### config.mk
export PLATFORM = ihp-sg13g2
export DESIGN_NAME = alu_operand_sequencer
export DESIGN_NICKNAME = d
export VERILOG_FILES = /design/src/rtl/alu_operand_sequencer.sv
export SDC_FILE = /design/constraint.sdc
export NUM_CORES = 1
export LEC_CHECK = 0
export ABC_AREA = 1
export BUFFER_PORTS_ARGS = -buffer_cell sg13g2_buf_2
export CAP_MARGIN = 20
export CORE_MARGIN = 22
export CORE_UTILIZATION = 30
export CTS_CLUSTER_DIAMETER = 60
export DETAILED_ROUTE_END_ITERATION = 7
export SYNTH_ARGS = -nofsm -noshare
export SYNTH_HDL_FRONTEND = slang
export SYNTH_SLANG_ARGS = --single-unit
export TNS_END_PERCENT = 20
### constraint.sdc
create_clock -name clk -period 1.1 [get_ports clk]
set_clock_uncertainty 0.1 [all_clocks]
set_input_delay 0.33 -clock clk [delete_from_list [all_inputs] [get_ports clk]]
set_output_delay 0.33 -clock clk [all_outputs]
set_load 0.02 [all_outputs]
### src/rtl/alu_operand_sequencer.sv
// alu_operand_sequencer: multicycle control FSM for the ALU operand muxes.
// Define ALUSRCB_ADDM_EN to enable the addm (reg + memory) path.
module alu_operand_sequencer #(
   parameter int unsigned MEM_LAT = 2,
   parameter int unsigned SEL_W   = 3
) (
   input  logic             clk,
   input  logic             reset_n,
   input  logic [5:0]       opcode,
   input  logic [5:0]       funct,
   input  logic             zero,
   output logic             alu_src_a_sel,
   output logic [SEL_W-1:0] alu_src_b_sel,
   output logic [2:0]       alu_op,
   output logic             pc_write,
   output logic             ir_write,
   output logic             mem_read,
   output logic             mem_write,
   output logic             mdr_write,
   output logic             reg_write,
   output logic             illegal,
   output logic [3:0]       state_o
);

   typedef enum logic [3:0] {
      S_FETCH      = 4'd0,
      S_DECODE     = 4'd1,
      S_EXEC_R     = 4'd2,
      S_EXEC_I     = 4'd3,
      S_WB         = 4'd4,
      S_EXEC_BR    = 4'd5,
      S_MEM_ADDR   = 4'd6,
      S_MEM_WAIT   = 4'd7,
      S_TRAP       = 4'd8,
      S_MEM_ADDR_M = 4'd9,
      S_EXEC_M     = 4'd10
   } state_t;

   localparam logic [3:0] LAT_M1 = 4'(MEM_LAT - 1);

   localparam logic [2:0] OP_ADD = 3'd0;
   localparam logic [2:0] OP_SUB = 3'd1;
   localparam logic [2:0] OP_AND = 3'd2;
   localparam logic [2:0] OP_OR  = 3'd3;

   localparam logic [5:0] OPC_R    = 6'h00;
   localparam logic [5:0] OPC_ADDI = 6'h08;
   localparam logic [5:0] OPC_BEQ  = 6'h04;
   localparam logic [5:0] OPC_BNE  = 6'h05;
   localparam logic [5:0] OPC_LW   = 6'h23;
   localparam logic [5:0] OPC_SW   = 6'h2b;

   localparam logic [5:0] FN_ADD = 6'h20;
   localparam logic [5:0] FN_SUB = 6'h22;
   localparam logic [5:0] FN_AND = 6'h24;
   localparam logic [5:0] FN_OR  = 6'h25;
`ifdef ALUSRCB_ADDM_EN
   localparam logic [5:0] FN_ADDM = 6'h05;
`endif

   state_t     state_q, state_d, dec_state;
   logic [3:0] cnt_q, cnt_d;
   logic [5:0] opc_q, opc_d;
   logic [5:0] fn_q, fn_d;
   logic       illegal_q, illegal_d;

   logic       a_c;
   logic [2:0] b_c;
   logic [2:0] op_c;
   logic       pcw_c, irw_c, rd_c, wr_c, mdr_c, rw_c;

   // Classify the live instruction bits; only consumed in DECODE
   always_comb begin
      dec_state = S_TRAP;
      case (opcode)
         OPC_R: begin
            case (funct)
               FN_ADD, FN_SUB, FN_AND, FN_OR: dec_state = S_EXEC_R;
`ifdef ALUSRCB_ADDM_EN
               FN_ADDM: dec_state = S_MEM_ADDR_M;
`endif
               default: dec_state = S_TRAP;
            endcase
         end
         OPC_ADDI:         dec_state = S_EXEC_I;
         OPC_BEQ, OPC_BNE: dec_state = S_EXEC_BR;
         OPC_LW, OPC_SW:   dec_state = S_MEM_ADDR;
         default:          dec_state = S_TRAP;
      endcase
   end

   // Next-state, wait counter and Moore control outputs per state
   always_comb begin
      state_d   = state_q;
      cnt_d     = cnt_q;
      opc_d     = opc_q;
      fn_d      = fn_q;
      illegal_d = illegal_q;
      a_c       = 1'b0;
      b_c       = 3'd0;
      op_c      = OP_ADD;
      pcw_c     = 1'b0;
      irw_c     = 1'b0;
      rd_c      = 1'b0;
      wr_c      = 1'b0;
      mdr_c     = 1'b0;
      rw_c      = 1'b0;
      case (state_q)
         S_FETCH: begin
            b_c  = 3'd1;
            rd_c = 1'b1;
            if (cnt_q != 4'd0) begin
               cnt_d = cnt_q - 4'd1;
            end else begin
               irw_c   = 1'b1;
               pcw_c   = 1'b1;
               state_d = S_DECODE;
            end
         end
         S_DECODE: begin
            b_c     = 3'd3;
            opc_d   = opcode;
            fn_d    = funct;
            state_d = dec_state;
            if (dec_state == S_TRAP) illegal_d = 1'b1;
         end
         S_EXEC_R: begin
            a_c = 1'b1;
            case (fn_q)
               FN_SUB:  op_c = OP_SUB;
               FN_AND:  op_c = OP_AND;
               FN_OR:   op_c = OP_OR;
               default: op_c = OP_ADD;
            endcase
            state_d = S_WB;
         end
         S_EXEC_I: begin
            a_c     = 1'b1;
            b_c     = 3'd2;
            state_d = S_WB;
         end
         S_WB: begin
            rw_c    = 1'b1;
            cnt_d   = LAT_M1;
            state_d = S_FETCH;
         end
         S_EXEC_BR: begin
            a_c     = 1'b1;
            op_c    = OP_SUB;
            pcw_c   = ((opc_q == OPC_BEQ) &&  zero) ||
                      ((opc_q == OPC_BNE) && !zero);
            cnt_d   = LAT_M1;
            state_d = S_FETCH;
         end
         S_MEM_ADDR, S_MEM_ADDR_M: begin
            a_c     = 1'b1;
            b_c     = 3'd2;
            cnt_d   = LAT_M1;
            state_d = S_MEM_WAIT;
         end
         S_MEM_WAIT: begin
            if (opc_q == OPC_SW) wr_c = 1'b1;
            else rd_c = 1'b1;
            if (cnt_q != 4'd0) begin
               cnt_d = cnt_q - 4'd1;
            end else if (opc_q == OPC_SW) begin
               cnt_d   = LAT_M1;
               state_d = S_FETCH;
            end else begin
               mdr_c = 1'b1;
`ifdef ALUSRCB_ADDM_EN
               state_d = (opc_q == OPC_R) ? S_EXEC_M : S_WB;
`else
               state_d = S_WB;
`endif
            end
         end
`ifdef ALUSRCB_ADDM_EN
         S_EXEC_M: begin
            a_c     = 1'b1;
            b_c     = 3'd4;
            state_d = S_WB;
         end
`endif
         S_TRAP: begin
            state_d = S_TRAP;
         end
         default: begin
            cnt_d   = LAT_M1;
            state_d = S_FETCH;
         end
      endcase
   end

   // State, counter, latched instruction fields and sticky trap flag
   always_ff @(posedge clk or negedge reset_n) begin
      if (!reset_n) begin
         state_q   <= S_FETCH;
         cnt_q     <= LAT_M1;
         opc_q     <= 6'h00;
         fn_q      <= 6'h00;
         illegal_q <= 1'b0;
      end else begin
         state_q   <= state_d;
         cnt_q     <= cnt_d;
         opc_q     <= opc_d;
         fn_q      <= fn_d;
         illegal_q <= illegal_d;
      end
   end

   // Outputs are forced quiet while reset is held, aborting at once
   always_comb begin
      alu_src_a_sel = reset_n & a_c;
      alu_src_b_sel = reset_n ? SEL_W'(b_c) : '0;
      alu_op        = reset_n ? op_c : OP_ADD;
      pc_write      = reset_n & pcw_c;
      ir_write      = reset_n & irw_c;
      mem_read      = reset_n & rd_c;
      mem_write     = reset_n & wr_c;
      mdr_write     = reset_n & mdr_c;
      reg_write     = reset_n & rw_c;
      illegal       = illegal_q;
      state_o       = state_q;
   end

endmodule
# [After elaboration in Yosys (flattened, before gate mapping)]
# Cells that the tools add are included.
[op_classes] addsub=1 mul=0 n_div=0 order_cmp=0 n_eq_ne=29 n_shift=0 n_mux=26 n_bitwise=8 n_reduce_logical=18
[op_table] operator="equality test 6 bit (second input constant)" n=10
[op_table] operator="equality test 6 x 3 -> 1 bit (second input constant)" n=4
[op_table] operator="2-to-1 mux 4 bit" n=6
[op_table] operator="one-hot mux 4 bit (6 select lines)" n=1
[op_table] operator="equality test 4 x 3 -> 1 bit (second input constant)" n=4
[op_table] operator="one-hot mux 4 bit (4 select lines)" n=1
[op_table] operator="equality test 4 bit (second input constant)" n=3
[op_table] operator="one-hot mux 2 bit (3 select lines)" n=2
[op_table] operator="one-hot mux 4 bit (3 select lines)" n=1
[op_table] operator="2-to-1 mux 1 bit" n=9
[op_table] operator="2-to-1 mux 3 bit" n=3
[op_table] operator="equality test 4 x 2 -> 1 bit (second input constant)" n=2
[op_table] operator="OR reduction 2 bit" n=4
[op_table] operator="OR reduction 4 bit" n=2
[op_table] operator="bitwise AND 1 bit" n=7
[op_table] operator="equality test 6 x 4 -> 1 bit (second input constant)" n=1
[op_table] operator="zero test 6 bit" n=1
[op_table] operator="inequality test 2 bit (second input constant)" n=3
[op_table] operator="OR reduction 5 bit" n=1
[op_table] operator="equality test 4 x 1 -> 1 bit (second input constant)" n=1
[op_table] operator="zero test 4 bit" n=1
[op_table] operator="one-hot mux 1 bit (2 select lines)" n=2
[op_table] operator="one-hot mux 2 bit (2 select lines)" n=1
[op_table] operator="AND reduction 2 bit" n=2
[op_table] operator="other kinds (9)" n=10
[totals] regBits=21 latch_bits=0 mem_bits_rw=0 rom_bits=0 input_bits=15 output_inout_bits=18 wordCells=87 memories=0

# [Depth between registers and ports, before layout]
# Gate-level depths: netlist (run 1).
[depth] ltp_word=6 ltp_mapped=9 mapped_depth_nobuf=9

# [Least setup slack after synthesis (run 1)]
# Ideal clock, no wire load.
[synth_path] kind="reg2out" from="reg cnt_q[0]" to="out pc_write" arrival_time_ps=1020 required_time_ps=670 setup_slack_ps=-350 stages_incl_launch_ff=6 n_path_buf=0 path_cell_list="dfrbpq_1 > inv_4 > nor2_2 > nand3_1 > nor4_1 > nand2b_1"
[synth_via] elab_chain_cells=4
[synth_rtl] element="start, declared" line="62" text="logic [3:0] cnt_q, cnt_d;"
[synth_rtl] element="start signal, assigned" line="205" text="cnt_q <= cnt_d;"
[synth_rtl] element="nonzero test 4 bit" line="112" text="if (cnt_q != 4'd0) begin"
[synth_rtl] element="2-to-1 mux 1 bit" line="112"
[synth_rtl] element="one-hot mux 1 bit (2 select lines)" line="108" text="case (state_q)"
[synth_rtl] element="bitwise AND 1 bit" line="217" text="pc_write = reset_n & pcw_c;"
[synth_rtl] element="end, declared" line="15" text="output logic pc_write,"
# Every way passes these cells.

# [Final worst setup path (run 1)]
[layout_path] from="reg state_q[3] (netlist: state_o[3])" to="reg state_q[2] (netlist: state_o[2])"
[layout_via] elab_chain_cells=3 elab_cells_between_ends=14 classes_between="9 x eq/ne; 1 x mux; 4 x reduce/logical"
[layout_rtl] element="start, declared" line="61" text="state_t state_q, state_d, dec_state;"
[layout_rtl] element="start signal, assigned" line="204" text="state_q <= state_d;"
[layout_rtl] element="equality test 4 x 2 -> 1 bit, or another cell as far along" line="108"
[layout_rtl] element="OR reduction 2 bit (no line), or another cell as far along"
[layout_rtl] element="one-hot mux 4 bit (6 select lines) / AND reduction 2 bit (equally long branches)"
# Several ways; a longest one is shown, not always the timed one.
# A chain may end at the register's enable or synchronous reset.

==> metrics, run 1 <==
combinational share of power=between 40% and 50%; Starting Density=31.64%; Netlist Area Pre-Place=between 2000 and 2500 um2; total power=~3.7 mW; Syn Area/Cell=about 13 um2; Area Growth Syn to Fin=52.78%; Critical Path Most Common Cell=buf_1; CP required=roughly 1100 ps; initial antenna violation count=0; PortBufs=30; Clk pwr share=under 10%; top achievable clock speed=around 660 MHz; Int Pwr=~2.5 mW; final period utilization=138.7%; Final WS setup=-425.9 ps; WL/cell=approximately 19 um; Die ar.=approximately 17000 um2; io pins=33; first-pass GRT wire length=8.697 mm; max-fanout violation count=0; Cell Chain, Critical Path=inv_4, nand3_1, o21ai_1, buf_2, nor2_2, buf_1, buf_1, buf_1, buf_1, buf_2, buf_1, buf_1, buf_1, nand2_2, nor2_2, nor2_2; die height=roughly 130 um; number of global-route vias before repair=around 1400; cts hold-fix bufs=0; CTS Buffer Depth=2; GRT Total Usage=under 10%; FILL cells=about 460; Seq/Total Area, Yosys=between 40 and 50%; total gr overflow=0; status=finished, violations left; clk root buf=buf_4; worst rel slew slack=90.26%; leakage=roughly 250 nW; Critical Path End=state_o[2]; Largest stage delay, worst path=around 200 ps; worst vdd ir=roughly 15000 uV; H-tree depth=2; dpl cells=272; Seq pwr share=42.9%; ANT nets after route=0; CTS sink cnt=21; post-route setup TNS=-5473 ps; largest area contributor in the netlist=dfrbpq_1; Final Instance Count excl. Fillers=303; Metal2 usage=12.11%; Iter 0 DRT Violations=77; NumNets Final=around 320; Critical path origin=state_o[3]; Buffers & Inverters on Critical Path=10; Mapped Cells=approximately 180; pwr dens=1066 nW/um2; CTS tree=built; critical path type=register to register; Sw Share=between 30% and 40%; drt pass-1 iters=4; Least-Margin Pin Slew=about 240 ps; library cells used by synthesis=20; Post-DP HPWL=4.395 mm; fin crit period=around 1500 ps; proportion of layout cells with a drive suffix above 1=about a quarter; grt Metal4 use=0%; CP max-delay cell=dfrbpq_2; Vias=around 1500; Setup crit start kind=register; synth top area cells=dfrbpq_1 45%, nand2_1 17%, nor2_1 6.3%, inv_1 5.2%, nand3_1 4.8%; largest net degree at the start of global routing=9; Residual DRC=0; Max Cap Viol=0; core footprint=7225 um2; r2r endpoint=state_o[2]; Slew Limit Fails=0; worst-path fanout max=4; worst skew pair latency=about 190 ps; Metal3 Resource Use GR=6.576%; final weighted congestion in routability-driven placement=~0.50; DRT Wirelength=approximately 5.7 mm; CP top delay family=buffers and inverters; CP Data Arrival Time=roughly 1500 ps; Crit. End Element=register; RR Startpoint=state_o[3]; CTS buffer count=5; GRT busiest layer=Metal2; count of final setup violators=19; RSZ-0062 raised after global routing=yes; n_diodes=0; via density per instance=4.891; Ys Warns=1; FP Rows=22; Die X=roughly 130 um; Reg clk slew, reported paths=50 ps; Reg2Reg Depth=16; tap cells=0; final number of hold-violating endpoints=0; WP depth=16; NetSw=between 1 and 1.5 mW; Worst R2R Setup Slack=-430 ps; Yosys reg bits=21; worst min path class=register to register; failing checks=setup timing; post-synth top area share=between 40 and 50%
[flip-flops by register name, summed over array words and instances, names as in the netlist]
signal	flops
fn_q	6
illegal	1
cnt_q	4
state_o	4
opc_q	6
[stage by stage]
stage               instance area [um2]  util, %  worst slack, ps  hold slack (ps)
floorplan                          2321        -           -203.4            176.2
global placement                   3059    42.34           -234.4            179.6
detailed placement                 3059    42.34           -250.7            176.4
CTS                                3293    45.58           -335.4            196.8
global route                       3493    48.34           -481.1            220.4
finish                             3493    48.34           -425.9            190.2
[kinds of logic after synthesis]
group / synth area share [%]
AOI/OAI and AO/OA: 7.540
buffers and inverters: 7.381
DFF: 45.00
muxes: 3.175
other: 0.3175
and+or+nand+nor: 36.59
[synthesized netlist by cell type, drive strengths merged]
| cell | count |
|---|---|
| a21oi | 9 |
| buf | 4 |
| dfrbpq | 21 |
| inv | 24 |
| mux2 | 4 |
| nand2 | 54 |
| nand2b | 2 |
| nand3 | 12 |
| nand4 | 4 |
| nor2 | 22 |
| nor2b | 4 |
| nor3 | 5 |
| nor4 | 2 |
| o21ai | 10 |
| tielo | 1 |
[layout make-up]
class | count | area [um2] | area share [%]
flip-flops and latches | 21 | 1036 | 29.66
clock inverters | 3 | 16.33 | 0.4675
repair buffers | 120 | 1029 | 29.45
tie cells | 2 | 14.52 | 0.4156
multi-input cells | 128 | 1167 | 33.40
clock buffers | 5 | 72.58 | 2.078
inverters | 24 | 157.9 | 4.519
[how the worst min path moves through the flow]
stage / startpoint / end / slack, ps / depth (start not counted)
CTS: illegal / illegal / 200 / 1
finish: illegal / illegal / 190 / 1
global placement: illegal / illegal / 180 / 1
floorplan: opc_q[2] / opc_q[2] / 180 / 2
global route: illegal / illegal / 220 / 1
detailed placement: illegal / illegal / 180 / 1
[power groups by stage]
stage | Clock (mW) | Sequential [mW] | Combinational, mW
after detailed placement | 0 | 1.61 | 1.36
final | 0.358 | 1.60 | 1.77
after CTS | 0.374 | 1.60 | 1.49
after global placement | 0 | 1.60 | 1.34
after global routing | 0.403 | 1.63 | 1.94
after floorplan | 0 | 1.62 | 0.717
[layout by cell type, fill, tap and decap left out, types with 4 or more instances in the layout]
| cell | n |
|---|---|
| nand3_1 | 12 |
| nor2_2 | 11 |
| inv_1 | 18 |
| mux2_1 | 4 |
| nor3_1 | 4 |
| nor2b_1 | 4 |
| inv_2 | 6 |
| dfrbpq_2 | 4 |
| nand2_2 | 6 |
| buf_2 | 34 |
| buf_1 | 79 |
| a21oi_1 | 6 |
| nand2_1 | 48 |
| nand4_1 | 4 |
| buf_4 | 7 |
| nor2_1 | 11 |
| buf_8 | 5 |
| dfrbpq_1 | 17 |
| o21ai_1 | 10 |
[per-layer routing]
layer	vias to the layer above	wire, um
Metal1	831	-
Metal2	627	3355
Metal3	24	2297
Metal4	0	84
Metal5	-	0
[what timing repair did]
item | CTS | global route
setup buffers | 14 | 9
endpoints found under the setup margin | 19 | 30
resized for setup | 13 | 26
pin swaps | 7 | 7
endpoints found under the hold margin | 0 | 0
(Power assumes the default switching activity.)
==> run 2, diff against run 1 <==
--- a/config.mk
+++ b/config.mk
@@ -12,6 +12,7 @@
 export CORE_UTILIZATION = 30
 export CTS_CLUSTER_DIAMETER = 60
 export DETAILED_ROUTE_END_ITERATION = 7
+export PLACE_DENSITY = 0.5
 export SYNTH_ARGS = -nofsm -noshare
 export SYNTH_HDL_FRONTEND = slang
 export SYNTH_SLANG_ARGS = --single-unit
==> constraint.sdc (replaced) <==
create_clock -name clk -period 1.44 [get_ports clk]
set_clock_uncertainty 0.1 [all_clocks]
set_input_delay 0.432 -clock clk [delete_from_list [all_inputs] [get_ports clk]]
set_output_delay 0.432 -clock clk [all_outputs]
set_load 0.02 [all_outputs]
==> run 2 against run 1 <==
Net effect:
- non-clock buffer count down 59
- via count down 15%
- combinational power down 47%
- routed wire length down 13%
- critical endpoint is now mdr_write
- largest power group is now sequential cells
- the flow still finishes with violations (setup timing)
==> metrics, run 2 (synthesis gave the netlist of run 1 again) <==
count of final setup violators=9; CTS buffer count=5; proportion of layout cells with a drive suffix above 1=25.00%; dpl ws=-111.4 ps; Final WS setup=-106.0 ps; CP required=910 ps; routed wl Metal3=roughly 2.3 mm; register area=just over 1000 um2; Area Growth Syn to Fin=29.84%; core footprint=between 7000 and 8000 um2; CTS Buffer Depth=2; ANT nets after route=0; CP Data Arrival Time=a little over 1000 ps; via density per instance=around 5.1; n_diodes=0; Cell Chain, Critical Path=inv_4, nand3_1, buf_1, nor2_2, nand3_1, nor2_2, buf_2; largest net degree at the start of global routing=9; worst hold path startpoint=illegal; CTS sink cnt=21; final weighted congestion in routability-driven placement=about 0.51; Iter 0 DRT Violations=59; area used by multi-input combinational logic=between 1000 and 1500 um2; pwr dens=822.0 nW/um2; CP max-delay cell=dfrbpq_2; fin crit period=about 1500 ps; Post-DP Area=roughly 2700 um2; worst min path class=register to register; Largest stage delay, worst path=200 ps; critical path type=register to primary output; Vias=approximately 1300; WL/cell=a little over 20 um; commonest cells after routing, fill and taps aside=50 x nand2_1, 30 x buf_2, 28 x buf_1; status=finished, violations left; DRT Wirelength=roughly 5 mm; RSZ-0062 raised after global routing=yes; Reg clk slew, reported paths=~40 ps; DRT Metal2 WL=between 2 and 3 mm; Max Cap Viol=0; Post-DP HPWL=4.018 mm; most common cell after layout, fill and taps aside=nand2_1; die height=~130 um; clk root buf=buf_4; Metal4 WL post-DR=between 100 and 150 um; worst-path fanout max=4; Die ar.=roughly 17000 um2; worst rel slew slack=90.61%; Starting Density=a little under a third; first-pass GRT wire length=between 8 and 9 mm; top achievable clock speed=approximately 650 MHz; Die X=131.3 um; Post-Layout Inst Area=2968 um2; Critical path origin=state_o[3]; total gr overflow=0; max-fanout violation count=0; io pins=33; total power=between 2 and 2.5 mW; worst skew pair latency=between 150 and 200 ps; final number of hold-violating endpoints=0; hold slack final=186.6 ps; drt pass-1 iters=4; failing checks=setup timing; cts hold-fix bufs=0; NumNets Final=258; Crit. End Element=primary output; Slew Limit Fails=0; FP Rows=22; Top Registers=fn_q (6), opc_q (6); initial antenna violation count=0; CTS tree=built; RR Startpoint=cnt_q[0]; Worst R2R Setup Slack=roughly 190 ps; GRT Total Usage=4.232%; PortBufs=30; Residual DRC=0; number of global-route vias before repair=roughly 1400; tap cells=0; final period utilization=107.4%; Final Util=about two fifths; FILL cells=roughly 500; Setup crit start kind=register; worst vdd ir=around 7200 uV; leakage=approximately 270 nW; Least-Margin Pin Slew=235.4 ps; H-tree depth=2
-- run 2: worst paths after layout --
check                       endpoint  depth (start not counted)
max in group asynchronous   opc_q[5]                          4
min in group asynchronous    fn_q[5]                          3
max reg2reg                 cnt_q[0]                         12
min                          illegal                          1
max                        mdr_write                          7
min reg2reg                  illegal                          1
-- run 2: worst max-delay path, delay by kind of cell (launching register included) --
family / cells / cell delay (ps)
flip-flops: 1 / 200
AND/OR/NAND/NOR: 4 / 410
buffers and inverters: 3 / 220
-- run 2: power breakdown --
group          internal (mW)  switching (mW)
registers               1.12           0.107
clock network          0.134           0.132
logic                  0.401           0.543
-- run 2: final cells by class --
type	instances	area share, %
clock buffer	5	2.445
inverter	24	5.012
clock inverter	3	0.5501
timing repair buffer	61	18.09
tie	2	0.4890
multi-input combinational	128	38.51
sequential	21	34.90
-- run 2: timing repair --
item / 4_1_cts / 5_1_grt
endpoints found under the setup margin: 11 / 18
setup buffers: 13 / 3
pin swaps: 11 / 5
cloned: 0 / 0
gates resized for setup: 17 / 4
-- run 2: layer usage --
metal	global-route usage (%)	up-vias	share of wire, %
Metal5	0	-	0
Metal3	7.085	14	46
Metal4	0.1879	0	2.1
Metal1	-	712	-
Metal2	10.01	529	52
-- run 2: per-stage QoR --
step / TNS (ps) / std cells
floorplan: -2.452 / 179
global placement: -175.0 / 224
detailed placement: -244.8 / 224
CTS: -968.1 / 245
global route: -1658 / 244
finish: -614.8 / 244
